`config.mk`:
```
export PLATFORM = asap7
export DESIGN_NAME = empaquetador_byte
export DESIGN_NICKNAME = d
export VERILOG_FILES = /design/src/rtl/empaquetador_byte.sv
export SDC_FILE = /design/constraint.sdc
export NUM_CORES = 1
export LEC_CHECK = 0
export ABC_AREA = 1
export ABC_CLOCK_PERIOD_IN_PS = 390
export BUFFER_PORTS_ARGS = -buffer_cell BUFx2_ASAP7_75t_R
export CAP_MARGIN = 30
export CORE_MARGIN = 0.75
export CORE_UTILIZATION = 54
export CORNER = WC
export DETAILED_ROUTE_END_ITERATION = 8
export PLACE_DENSITY = 0.83
export SETUP_SLACK_MARGIN = 10.0
export SLEW_MARGIN = 20
export SYNTH_ARGS = -nofsm -noshare
export SYNTH_HDL_FRONTEND = slang
export SYNTH_SLANG_ARGS = --single-unit
```
`constraint.sdc`:
```
# times in ps, capacitances in fF
create_clock -name clk -period 390 [get_ports clk]
set_input_delay 78 -clock clk [delete_from_list [all_inputs] [get_ports clk]]
set_output_delay 78 -clock clk [all_outputs]
set_load 1 [all_outputs]
```
`src/rtl/empaquetador_byte.sv`:
```
// Packs four 2-bit symbols MSB-first into bytes and queues them in a FWFT FIFO of DEPTH entries.
// Optional macro PARIDAD_EN adds a stored even-parity bit per entry, presented on parity_out.
module empaquetador_byte #(
    parameter int DEPTH = 4
) (
    input  logic       clk,
    input  logic       reset_L,
    input  logic [1:0] data_in,
    input  logic       valid_in,
    input  logic       pop,
    output logic [7:0] data_out,
    output logic       valid_out,
    output logic       full,
    output logic       empty,
    output logic       overflow
`ifdef PARIDAD_EN
    ,
    output logic       parity_out
`endif
);

    localparam int AW = (DEPTH > 1) ? $clog2(DEPTH) : 1;
    localparam int CW = AW + 1;
    localparam logic [CW-1:0] DEPTH_C = CW'(DEPTH);
`ifdef PARIDAD_EN
    localparam int EW = 9;
`else
    localparam int EW = 8;
`endif

    localparam logic [0:0] ESPERA  = 1'b0;
    localparam logic [0:0] ACUMULA = 1'b1;

    logic [0:0]    state_q, state_d;
    logic [1:0]    cnt_q, cnt_d;
    logic [5:0]    part_q, part_d;
    logic [AW-1:0] wr_ptr_q, wr_ptr_d;
    logic [AW-1:0] rd_ptr_q, rd_ptr_d;
    logic [CW-1:0] count_q, count_d;
    logic          overflow_q, overflow_d;
    logic [EW-1:0] mem_q [DEPTH];

    logic          byte_done;
    logic          do_pop;
    logic          do_push;
    logic [7:0]    new_byte;
    logic [EW-1:0] new_entry;
    logic [EW-1:0] head;

    // The first three symbols live in part_q; the fourth joins straight from data_in.
    assign new_byte  = {part_q, data_in};
`ifdef PARIDAD_EN
    assign new_entry = {^new_byte, new_byte};
`else
    assign new_entry = new_byte;
`endif

    always_comb begin
        state_d    = state_q;
        cnt_d      = cnt_q;
        part_d     = part_q;
        wr_ptr_d   = wr_ptr_q;
        rd_ptr_d   = rd_ptr_q;
        count_d    = count_q;
        overflow_d = overflow_q;

        byte_done = valid_in && (cnt_q == 2'd3);
        do_pop    = pop && (count_q != '0);
        // A full FIFO still takes the new byte when the head leaves on the same edge.
        do_push   = byte_done && ((count_q != DEPTH_C) || do_pop);

        if (valid_in) begin
            cnt_d  = cnt_q + 2'd1;
            part_d = byte_done ? '0 : {part_q[3:0], data_in};
            case (state_q)
                ESPERA:  state_d = ACUMULA;
                ACUMULA: if (byte_done) state_d = ESPERA;
                default: state_d = ESPERA;
            endcase
        end

        if (byte_done && !do_push) overflow_d = 1'b1;

        if (do_push) wr_ptr_d = wr_ptr_q + 1'b1;
        if (do_pop)  rd_ptr_d = rd_ptr_q + 1'b1;

        case ({do_push, do_pop})
            2'b10:   count_d = count_q + 1'b1;
            2'b01:   count_d = count_q - 1'b1;
            default: count_d = count_q;
        endcase
    end

    always_ff @(posedge clk) begin
        if (!reset_L) begin
            state_q    <= ESPERA;
            cnt_q      <= '0;
            part_q     <= '0;
            wr_ptr_q   <= '0;
            rd_ptr_q   <= '0;
            count_q    <= '0;
            overflow_q <= 1'b0;
        end else begin
            state_q    <= state_d;
            cnt_q      <= cnt_d;
            part_q     <= part_d;
            wr_ptr_q   <= wr_ptr_d;
            rd_ptr_q   <= rd_ptr_d;
            count_q    <= count_d;
            overflow_q <= overflow_d;
            if (do_push) mem_q[wr_ptr_q] <= new_entry;
        end
    end

    assign head      = mem_q[rd_ptr_q];
    assign empty     = (count_q == '0);
    assign full      = (count_q == DEPTH_C);
    assign valid_out = !empty;
    assign overflow  = overflow_q;
    assign data_out  = empty ? 8'h00 : head[7:0];
`ifdef PARIDAD_EN
    assign parity_out = empty ? 1'b0 : head[8];
`endif

endmodule

```
Yosys cells after proc, flatten, opt, wreduce, memory -nomap -nowiden
Memories as Yosys holds them, arrays and structs flattened. A register that Yosys moved wholly into a read port is not among the register bits.
Cells that the tools add are included.
{"block": "word_totals", "reg_bits": 16, "input_bits": 6, "latch_bits": 0, "elab_cells": 35, "n_memories": 1, "out_inout_bits": 12, "mem_bits_rw": 32, "mem_bits_ro": 0}
{"block": "op_classes", "eq_ne": 5, "order_cmp": 0, "shifts": 0, "add_sub_neg": 5, "n_div": 0, "mux": 8, "n_bitwise": 0, "reduce_logical": 10, "mul": 0}
{"name": "mem_q", "depth": 4, "word_bits": 8, "rd": 1, "rd_clocked_by_memory_dff": 1, "write_ports": 1, "line": "41", "source": "logic [EW-1:0] mem_q [DEPTH];"}
{"op": "8-bit 2-to-1 mux", "n": 1}
{"op": "2-bit by 1-bit adder with 2-bit output, second input constant", "n": 3}
{"op": "6-bit 2-to-1 mux", "n": 1}
{"op": "3-bit one-hot mux with 2 select lines", "n": 1}
{"op": "2-bit equality test, second input constant", "n": 2}
{"op": "1-bit logical AND", "n": 4}
{"op": "2-bit 2-to-1 mux", "n": 2}
{"op": "3-bit by 1-bit adder with 3-bit output, second input constant", "n": 1}
{"op": "3-bit equality test, second input constant", "n": 1}
{"op": "3-bit logical NOT", "n": 1}
{"op": "1-bit 2-to-1 mux", "n": 3}
{"op": "3-bit inequality test, second input constant", "n": 1}
{"op": "3-bit nonzero test", "n": 1}
{"op": "3-bit by 1-bit subtractor with 3-bit output, second input constant", "n": 1}
{"op": "2-bit by 1-bit equality test with 1-bit output, second input constant", "n": 1}
{"op": "1-bit logical NOT", "n": 2}
{"op": "2-bit nonzero test", "n": 1}
{"op": "1-bit logical OR", "n": 1}

Logic depth before layout (Yosys ltp)
Gate-level depths: netlist (run 1).
{"block": "logic_depth", "depth_word": 7, "ltp_mapped": 9, "ltp_nobuf": 8}

Worst setup path before layout (run 1)
OpenSTA, ideal clock, no wires.
{"block": "synth_timing", "kind": "register -> register", "start": "register count_q[2]", "end": "memory mem_q[2][3]", "t_arrival_ps": 367.6, "path_buffers": 1, "setup_slack_ps": -7.1, "path_stages_with_launch": 8, "required_ps": 360.5, "cell_sequence": "DFFHQNx1 -> INVx1 -> NAND3x1 -> OAI21x1 -> NOR2x2 -> BUFx2 -> AO21x1 -> NAND2x2"}
{"block": "synth_via", "elab_chain_len": 7, "word_cells_on_any_way": 8}
{"item": "start: declaration", "line": "39", "source": "logic [CW-1:0] count_q, count_d;"}
{"item": "start signal: assignment", "line": "109", "source": "count_q <= count_d;"}
{"item": "3-bit nonzero test", "line": "68", "source": "do_pop = pop && (count_q != '0);"}
{"item": "1-bit logical AND", "line": "68"}
{"item": "1-bit logical OR *", "line": "70", "source": "do_push = byte_done && ((count_q != DEPTH_C) || do_pop);"}
{"item": "1-bit logical AND *", "line": "70"}
{"item": "1-bit 2-to-1 mux *", "line": "111", "source": "if (do_push) mem_q[wr_ptr_q] <= new_entry;"}
{"item": "1-bit 2-to-1 mux *", "line": "95", "source": "if (!reset_L) begin"}
{"item": "1-bit 2-to-1 mux (implied by the code) *", "line": "111"}
{"item": "end: declaration", "line": "41"}
Every way passes the cells marked *; elsewhere a longest branch is shown, timed or not.

==> results.ini, run 1 <==
[clocking]
clockBufferDepth=2
clkTransAtPathRegs_ps=63
cts_tree=done
cts_sinks=50
clk_root_buffer_cell=BUFx2
cts_buffers=5
clock_latency_ps=86
cts_max_level=2
hold_buffers=0

[run_status]
status=complete, but fails checks
violations=negative setup slack

[critical_path]
critical_path_class=register to output port
cp_max_fo=8
worstPathArrival_ps=363
critPathLaunchType=register
required_ps=312
end_kind=output port

[grt]
grt_first_pass_wirelength_mm=1.09
first_global_vias=2363
grt_overflow=0
track_usage_pct=9.50
grt_max_degree=17

[job]
cap_violations=0

[floorplan]
io_pins=18
core_um2=63.4
start_util_pct=56.5
die_x_um=9.64
chipHeight_um=9.64
core.rowCount=29
die_area_um2=93.0

[place]
port_buffers=17
dp_hpwl_um=445
routabilityCongestion=0.538

[timing]
maxSlewViolCount=0
fmax_mhz=2270
fin_crit_ps=441
slew_headroom_pct=54.4
hold_viol=0
hold_ws_ps=23.2
fin_tns_setup_ps=-783
setup_viol=45
rsz0062_at_grt=yes
finalClockSkew_ps=8.09
fin_crit_sh_pct=113
tightest_slew_ps=146
setup_ws_ps=-50.8

[pwr]
p_seq_share_pct=43.4
power_switching_mw=0.113
p_per_area_mw_per_mm2=8230
leakagePower_nw=540
ir_drop_v=0.00217
p_int_mw=0.227
pwr-share-clk_pct=14.4
sw_frac_of_total_pct=33.2
combPwrFrac_pct=42.2

[cells_and_area]
antenna_cells=0
syn_to_final_growth_pct=15.6
nNetsFinal=324
drive_gt1_share_pct=27.0

[drt]
viasPerCell=6.75
drc=0
ant_nets=0
post_drt_wl_per_cell_um=1.80
vias=2538
first_iter_violations=48
firstDrtPassIters=3
routed_wirelength_um=678

[yosys]
synth.distinct_cells=25
yosysWarnings=1
ys_ff_latch=50
synth_area_per_cell_um2=0.129
seq_area_frac_synth_pct=40.7
synthesis.nets=283
netlist_instances=277
synth_area_um2=35.8

[hold_path]
hp-class=input port to register

## power groups by stage
stage          sequential, mW  clock, mW  combinational (mW)
2_1_floorplan           0.153          0              0.0863
3_3_place_gp            0.153          0               0.118
3_5_place_dp            0.153          0               0.119
4_1_cts                 0.148     0.0489               0.142
5_1_grt                 0.149     0.0523               0.151
6_report                0.148     0.0491               0.144
## synth_stat cells (all sizes together)
cell / number / area (um2)
AO21: 65 / 5.69
DFFHQN: 50 / 14.6
INV: 28 / 1.33
NAND2: 28 / 3.21
OR3: 26 / 2.27
NOR2: 18 / 1.63
BUF: 17 / 1.59
OAI21: 16 / 1.87
AOI21: 9 / 1.05
AO32: 6 / 0.700
AND3: 4 / 0.350
NOR3: 2 / 0.452
OA21: 2 / 0.204
XNOR2: 2 / 0.321
XOR2: 2 / 0.321
AND2: 1 / 0.0875
NAND3: 1 / 0.160
## metrics by stage
stage | utilization, % | power (mW) | cell area [um2] | setup WS, ps | std cells
after floorplan | - | 0.239 | 35.9 | 5.55 | 277
after global placement | 60.8 | 0.270 | 38.6 | 19.0 | 352
after detailed placement | 60.8 | 0.272 | 38.6 | 11.6 | 352
after CTS | 64.6 | 0.339 | 41.0 | -49.1 | 372
after global routing | 65.3 | 0.352 | 41.4 | -66.9 | 376
final | 65.3 | 0.341 | 41.4 | -50.8 | 376
## layout make-up
class / count / area (um2)
Tap cell: 58 / 1.69
Sequential cell: 50 / 14.6
Clock buffer: 7 / 0.510
Timing Repair Buffer: 47 / 4.26
Multi-Input combinational cell: 183 / 18.7
Timing Repair inverter: 3 / 0.233
Inverter: 28 / 1.41
Fill cell: 331 / 22.0
## layout by cell type, fill, tap and decap left out
cell type	netlist	layout
NOR2x2	1	2
BUFx2	13	33
BUFx3	1	14
NOR3x1	1	1
AND3x1	4	4
BUFx6f	2	6
NAND2x2	13	14
INVx5	1	1
INVx1	26	24
INVx4	1	1
BUFx12f	1	1
XNOR2x2	2	2
NOR3x2	1	2
INVx2	0	2
OA21x2	2	2
NOR2x1	17	16
AOI21x1	9	9
AO21x1	65	65
NAND2x1	15	14
INVx8	0	1
AO32x1	6	6
DFFHQNx1	50	50
INVx3	0	2
NAND3x1	1	1
OR3x1	26	26
AND2x2	1	1
XOR2x2	2	2
OAI21x1	16	16
## layer usage
| metal | up-vias | wire length [um] | GRT usage, % |
|---|---|---|---|
| M1 | 1010 | - | - |
| M2 | 1364 | 233 | 20.8 |
| M3 | 139 | 353 | 19.8 |
| M4 | 25 | 69 | 2.27 |
| M5 | 0 | 22 | 3.13 |
| M6 | 0 | 0 | 0 |
| M7 | - | 0 | 0 |
## final timing paths
kind	slack (ps)	from	cells past startpoint	to
min	23	data_in[1]	2	part_q[1]
min reg2reg	87	part_q[1]	1	mem_q[0][3]
max	-51	register	6	data_out[3]
max reg2reg	-18	count_q[1]	7	mem_q[1][3]
## timing repair
item / in CTS / in global routing
pin swaps: 24 / 4
setup buffers: 9 / 1
gates cloned: 4 / 3
endpoints found under the setup margin: 23 / 48
gates resized for setup: 29 / 4
## worst max-delay path, stage by stage, from the launching register on
cell	delay (ps)
DFFHQNx1	103
INVx2	23
BUFx6f	33
AO21x1	33
AO21x1	35
AOI21x1	19
BUFx3	28
## registers in the layout (all words and copies together), names as in the netlist, named ones only
name	count
rd_ptr_q	2
part_q	6
count_q	3
mem_q	32
cnt_q	2
overflow	1
wr_ptr_q	2
## logic make-up (layout without fill, tap and decap cells)
group | Yosys count | count (layout) | share of synthesized area (%)
AO/OA/AOI/OAI | 98 | 98 | 26.5
XOR/XNOR | 4 | 4 | 1.79
buffers and inverters | 45 | 85 | 8.14
flip-flops | 50 | 50 | 40.7
AND/OR/NAND/NOR | 80 | 81 | 22.8
No activity file was read; power rests on OpenSTA's default activity.
==> run 2, diff against run 1 <==
--- a/config.mk
+++ b/config.mk
@@ -6,7 +6,7 @@
 export NUM_CORES = 1
 export LEC_CHECK = 0
 export ABC_AREA = 1
-export ABC_CLOCK_PERIOD_IN_PS = 390
+export ABC_CLOCK_PERIOD_IN_PS = 400
 export BUFFER_PORTS_ARGS = -buffer_cell BUFx2_ASAP7_75t_R
 export CAP_MARGIN = 30
 export CORE_MARGIN = 0.75
==> constraint.sdc (replaced) <==
# times in ps, capacitances in fF
create_clock -name clk -period 400 [get_ports clk]
set_input_delay 80 -clock clk [delete_from_list [all_inputs] [get_ports clk]]
set_output_delay 80 -clock clk [all_outputs]
set_load 1 [all_outputs]
==> run 2 against run 1 <==
- the flow still finishes with violations (negative setup slack)
- clock skew up 1.2 ps
- largest cell class unchanged
- utilization up 2.0 points
- first-iteration DRC count down 25%
- via count up 2.0%
- highest routed layer unchanged
- worst hold slack better by 1.6 ps
- critical endpoint unchanged
==> results.ini, run 2 (synthesis gave the netlist of run 1 again) <==
[cells_and_area]
top_register=mem_q
multi_input_area_um2=18.9
syn_to_final_growth_pct=19.1
antenna_cells=0
regArea_um2=14.6
final_area_um2=42.7
final_common_cell=AO21x1
final_core_util_pct=67.3
largest_reg_flops=32
nFillCells=301
fin_cells=383
nNetsFinal=330
drive_gt1_share_pct=29.2
final_cell_mix=AO21x1, DFFHQNx1, BUFx2
reg_top3=mem_q (32), part_q (6), count_q (3)

[hold_path]
worstHoldPathCells=2
hp-class=input port to register
worstHoldStart=data_in[0]
worstHoldEndpoint=part_q[0]

[grt]
grt_max_degree=25
grt_first_pass_wirelength_mm=1.03
track_usage_pct=8.87
grt_overflow=0
first_global_vias=2318

[critical_path]
worstPathArrival_ps=355
critical_path_class=register to output port
crit_slowest_cell=DFFHQNx1
cp_max_fo=8
required_ps=320
end_kind=output port
critical_path_buf_inv_count=3
r2r_end=mem_q[1][5]
cp_cell_sequence=INVx2, BUFx6f, AO21x1, AO21x1, AOI21x1, BUFx3
worst_path_most_repeated_cell=AO21x1
r2r_slack_ps=-26
cpPeakStageDelay_ps=102
crit_family=flip-flops
critPathLaunchType=register
reg2reg_depth=10
crit-reg2reg-launch=count_q[2]

[floorplan]
die_x_um=9.64
core_um2=63.4
die_area_um2=93.0
start_util_pct=56.5
core.rowCount=29
chipHeight_um=9.64
io_pins=18

[pwr]
power_switching_mw=0.113
ir_drop_v=0.00228
p_int_mw=0.234
sw_frac_of_total_pct=32.5
combPwrFrac_pct=41.6
finalPower_mw=0.348
leakagePower_nw=579
p_seq_share_pct=41.5
p_per_area_mw_per_mm2=8150
pwr-share-clk_pct=16.9

[timing]
fin_crit_sh_pct=109
setup_viol=45
fin_tns_setup_ps=-871
hold_viol=0
fmax_mhz=2300
setup_ws_ps=-35.1
finalClockSkew_ps=9.27
hold_ws_ps=24.8
slew_headroom_pct=56.6
tightest_slew_ps=139
rsz0062_at_grt=yes
maxSlewViolCount=0
fin_crit_ps=435

[place]
place_area_um2=38.6
dp_hpwl_um=445
port_buffers=17
routabilityCongestion=0.541
place_ws_ps=20.9
dp_cells=353

[clocking]
cts_sinks=50
cts_tree=done
cts_max_level=2
cts_buffers=5
clk_root_buffer_cell=BUFx2
clockBufferDepth=2
hold_buffers=0
clkTransAtPathRegs_ps=64
clock_latency_ps=85

[drt]
first_iter_violations=36
wl_m3_um=365
m4WireLength_um=72
ant_nets=0
viasPerCell=6.76
routed_wirelength_um=705
drc=0
drt-m2-wl_um=250
post_drt_wl_per_cell_um=1.84
vias=2588
firstDrtPassIters=3

[run_status]
status=complete, but fails checks
violations=negative setup slack

[job]
cap_violations=0

[run 2: layout make-up]
| class | instances | share of cell area [%] |
|---|---|---|
| Clock buffer | 8 | 1.78 |
| Inverter | 28 | 3.35 |
| Tap cell | 58 | 3.96 |
| Multi-Input combinational cell | 183 | 44.2 |
| Timing Repair Buffer | 53 | 11.8 |
| Timing Repair inverter | 3 | 0.786 |
| Sequential cell | 50 | 34.2 |
[run 2: how the worst max path moves through the flow]
stage	slack [ps]	cells after the start	end
final	-35	6	data_out[3]
after global placement	25	7	mem_q[0][7]
after detailed placement	21	7	mem_q[0][5]
after global routing	-51	6	data_out[6]
after CTS	-36	6	data_out[6]
after floorplan	10	7	mem_q[2][3]
[run 2: routing by layer]
metal,share of wire (%),global-route usage [%],vias to the layer above
M5,2.4,2.46,0
M4,10,1.59,15
M7,0,0,-
M3,52,19.0,145
M2,35,19.8,1407
M1,-,-,1021
M6,0,0,0
[run 2: timing repair]
action                                  CTS  global route
resized for setup                        23            23
setup buffers                             6             8
cloned                                    2             6
endpoints found under the setup margin   10            45
pin swaps                                 2            11
[run 2: power groups by stage]
stage          Combinational [mW]  Clock (mW)  Sequential [mW]
2_1_floorplan              0.0840           0            0.149
3_3_place_gp                0.116           0            0.149
3_5_place_dp                0.117           0            0.149
4_1_cts                     0.140      0.0584            0.144
5_1_grt                     0.153      0.0622            0.145
6_report                    0.145      0.0588            0.144
==> run 3, diff against run 2 <==
==> constraint.sdc (replaced) <==
# times in ps, capacitances in fF
create_clock -name clk -period 400 [get_ports clk]
set_input_delay 100 -clock clk [delete_from_list [all_inputs] [get_ports clk]]
set_output_delay 100 -clock clk [all_outputs]
set_load 1 [all_outputs]
==> run 3 against run 2 <==
- the flow still finishes with violations (negative setup slack)
- largest power group is now sequential cells
- via count shrank 1.5%
- flip-flop and latch count is the same
- highest routed layer unchanged
- utilization shrank 1.0 points
- sequential share of layout area grew 0.52 points
- non-clock buffer count shrank 4
- cell count shrank 1.3%
==> results.ini, run 3 (synthesis gave the netlist of run 1 again) <==
[timing]
hold_ws_ps=42.3
finalClockSkew_ps=10.9
maxSlewViolCount=0
hold_viol=0
fin_crit_ps=465
rsz0062_at_grt=yes
fin_crit_sh_pct=116
setup_viol=32
slew_headroom_pct=61.6
tightest_slew_ps=123
fmax_mhz=2150
setup_ws_ps=-65.2

[grt]
m4_usage_pct=2.13
gr-max-usage-layer=M2
grtUsagem2_pct=20.1
grt_util_m3_pct=19.2
first_global_vias=2304
track_usage_pct=9.07
grt_first_pass_wirelength_mm=1.04
grt_max_degree=17
grt_overflow=0

[cells_and_area]
final_common_cell=AO21x1
drive_gt1_share_pct=28.7
top_register=mem_q
nNetsFinal=325
syn_to_final_growth_pct=17.3
final_cell_mix=AO21x1, DFFHQNx1, BUFx2
largest_reg_flops=32
fin_cells=378
antenna_cells=0
nFillCells=315
multi_input_area_um2=18.7
reg_top3=mem_q (32), part_q (6), count_q (3)
regArea_um2=14.6

[critical_path]
required_ps=300
crit_family=flip-flops
worst_path_most_repeated_cell=AO21x1
end_kind=output port
cp_cell_sequence=INVx3, AO21x1, AO21x1, AOI21x1, BUFx3
cpPeakStageDelay_ps=109
crit_slowest_cell=DFFHQNx1
cp_max_fo=16
critical_path_class=register to output port
critPathLaunchType=register
worstPathArrival_ps=365
critical_path_buf_inv_count=2

[clocking]
cts_max_level=2
clkTransAtPathRegs_ps=72
cts_sinks=50
cts_tree=done
hold_buffers=0
clockBufferDepth=2
cts_buffers=5
clk_root_buffer_cell=BUFx2
clock_latency_ps=87

[pwr]
power_switching_mw=0.113
combPwrFrac_pct=40.0
leakagePower_nw=562
sw_frac_of_total_pct=32.6
p_int_mw=0.234
pwr-share-clk_pct=18.5
p_seq_share_pct=41.4
ir_drop_v=0.00229
p_per_area_mw_per_mm2=8270

[place]
routabilityCongestion=0.539
port_buffers=17
dp_hpwl_um=446
dp_cells=352
place_ws_ps=4.69

[drt]
ant_nets=0
vias=2548
first_iter_violations=62
drc=0
firstDrtPassIters=2
viasPerCell=6.74
routed_wirelength_um=660
post_drt_wl_per_cell_um=1.75

[floorplan]
start_util_pct=56.5
core.rowCount=29
chipHeight_um=9.64
die_area_um2=93.0
die_x_um=9.64
io_pins=18
core_um2=63.4

[hold_path]
hp-class=input port to register

[run_status]
status=complete, but fails checks
violations=negative setup slack

[job]
cap_violations=0

==> run 3: what timing repair did <==
item,in CTS,in global routing
setup buffers,12,3
pin swaps,13,9
resized for setup,22,13
cloned,2,4
endpoints found under the setup margin,14,46
==> run 3: final cells by class <==
class / count / area share [%]
clock inverter: 1 / 0.173
clock buffer: 7 / 1.84
multi-input combinational: 182 / 44.5
tap: 58 / 4.02
sequential: 50 / 34.7
timing repair inverter: 3 / 0.555
inverter: 28 / 3.47
timing repair buffer: 49 / 10.8
==> run 3: power groups by stage <==
| stage | registers, mW | logic, mW | clock network, mW |
|---|---|---|---|
| finish | 0.144 | 0.139 | 0.0643 |
| global route | 0.145 | 0.146 | 0.0684 |
| CTS | 0.144 | 0.139 | 0.0644 |
| detailed placement | 0.150 | 0.117 | 0 |
| global placement | 0.150 | 0.116 | 0 |
| floorplan | 0.149 | 0.0843 | 0 |
==> run 3: path summary, 6_finish.rpt <==
check,slack [ps],startpoint,cells after the start,endpoint
setup / recovery,-65,register,5,data_out[5]
hold / removal,42,data_in[1],2,part_q[1]
setup reg to reg,-10,count_q[1],7,mem_q[1][6]
hold reg to reg,87,part_q[4],1,mem_q[0][6]
==> run 3: layer usage <==
layer	vias to the layer above	routed length, um
M7	-	0
M2	1371	236
M5	0	14
M4	17	67
M1	1009	-
M3	151	342
M6	0	0
==> run 3: stage by stage <==
stage,setup TNS [ps],util (%),area (um2),power [mW]
6_report,-699,66.3,42.0,0.347
5_1_grt,-1204,66.3,42.0,0.359
4_1_cts,-576,65.2,41.4,0.347
3_5_place_dp,0,61.1,38.8,0.267
3_3_place_gp,0,61.1,38.8,0.266
2_1_floorplan,-29.6,-,35.9,0.234
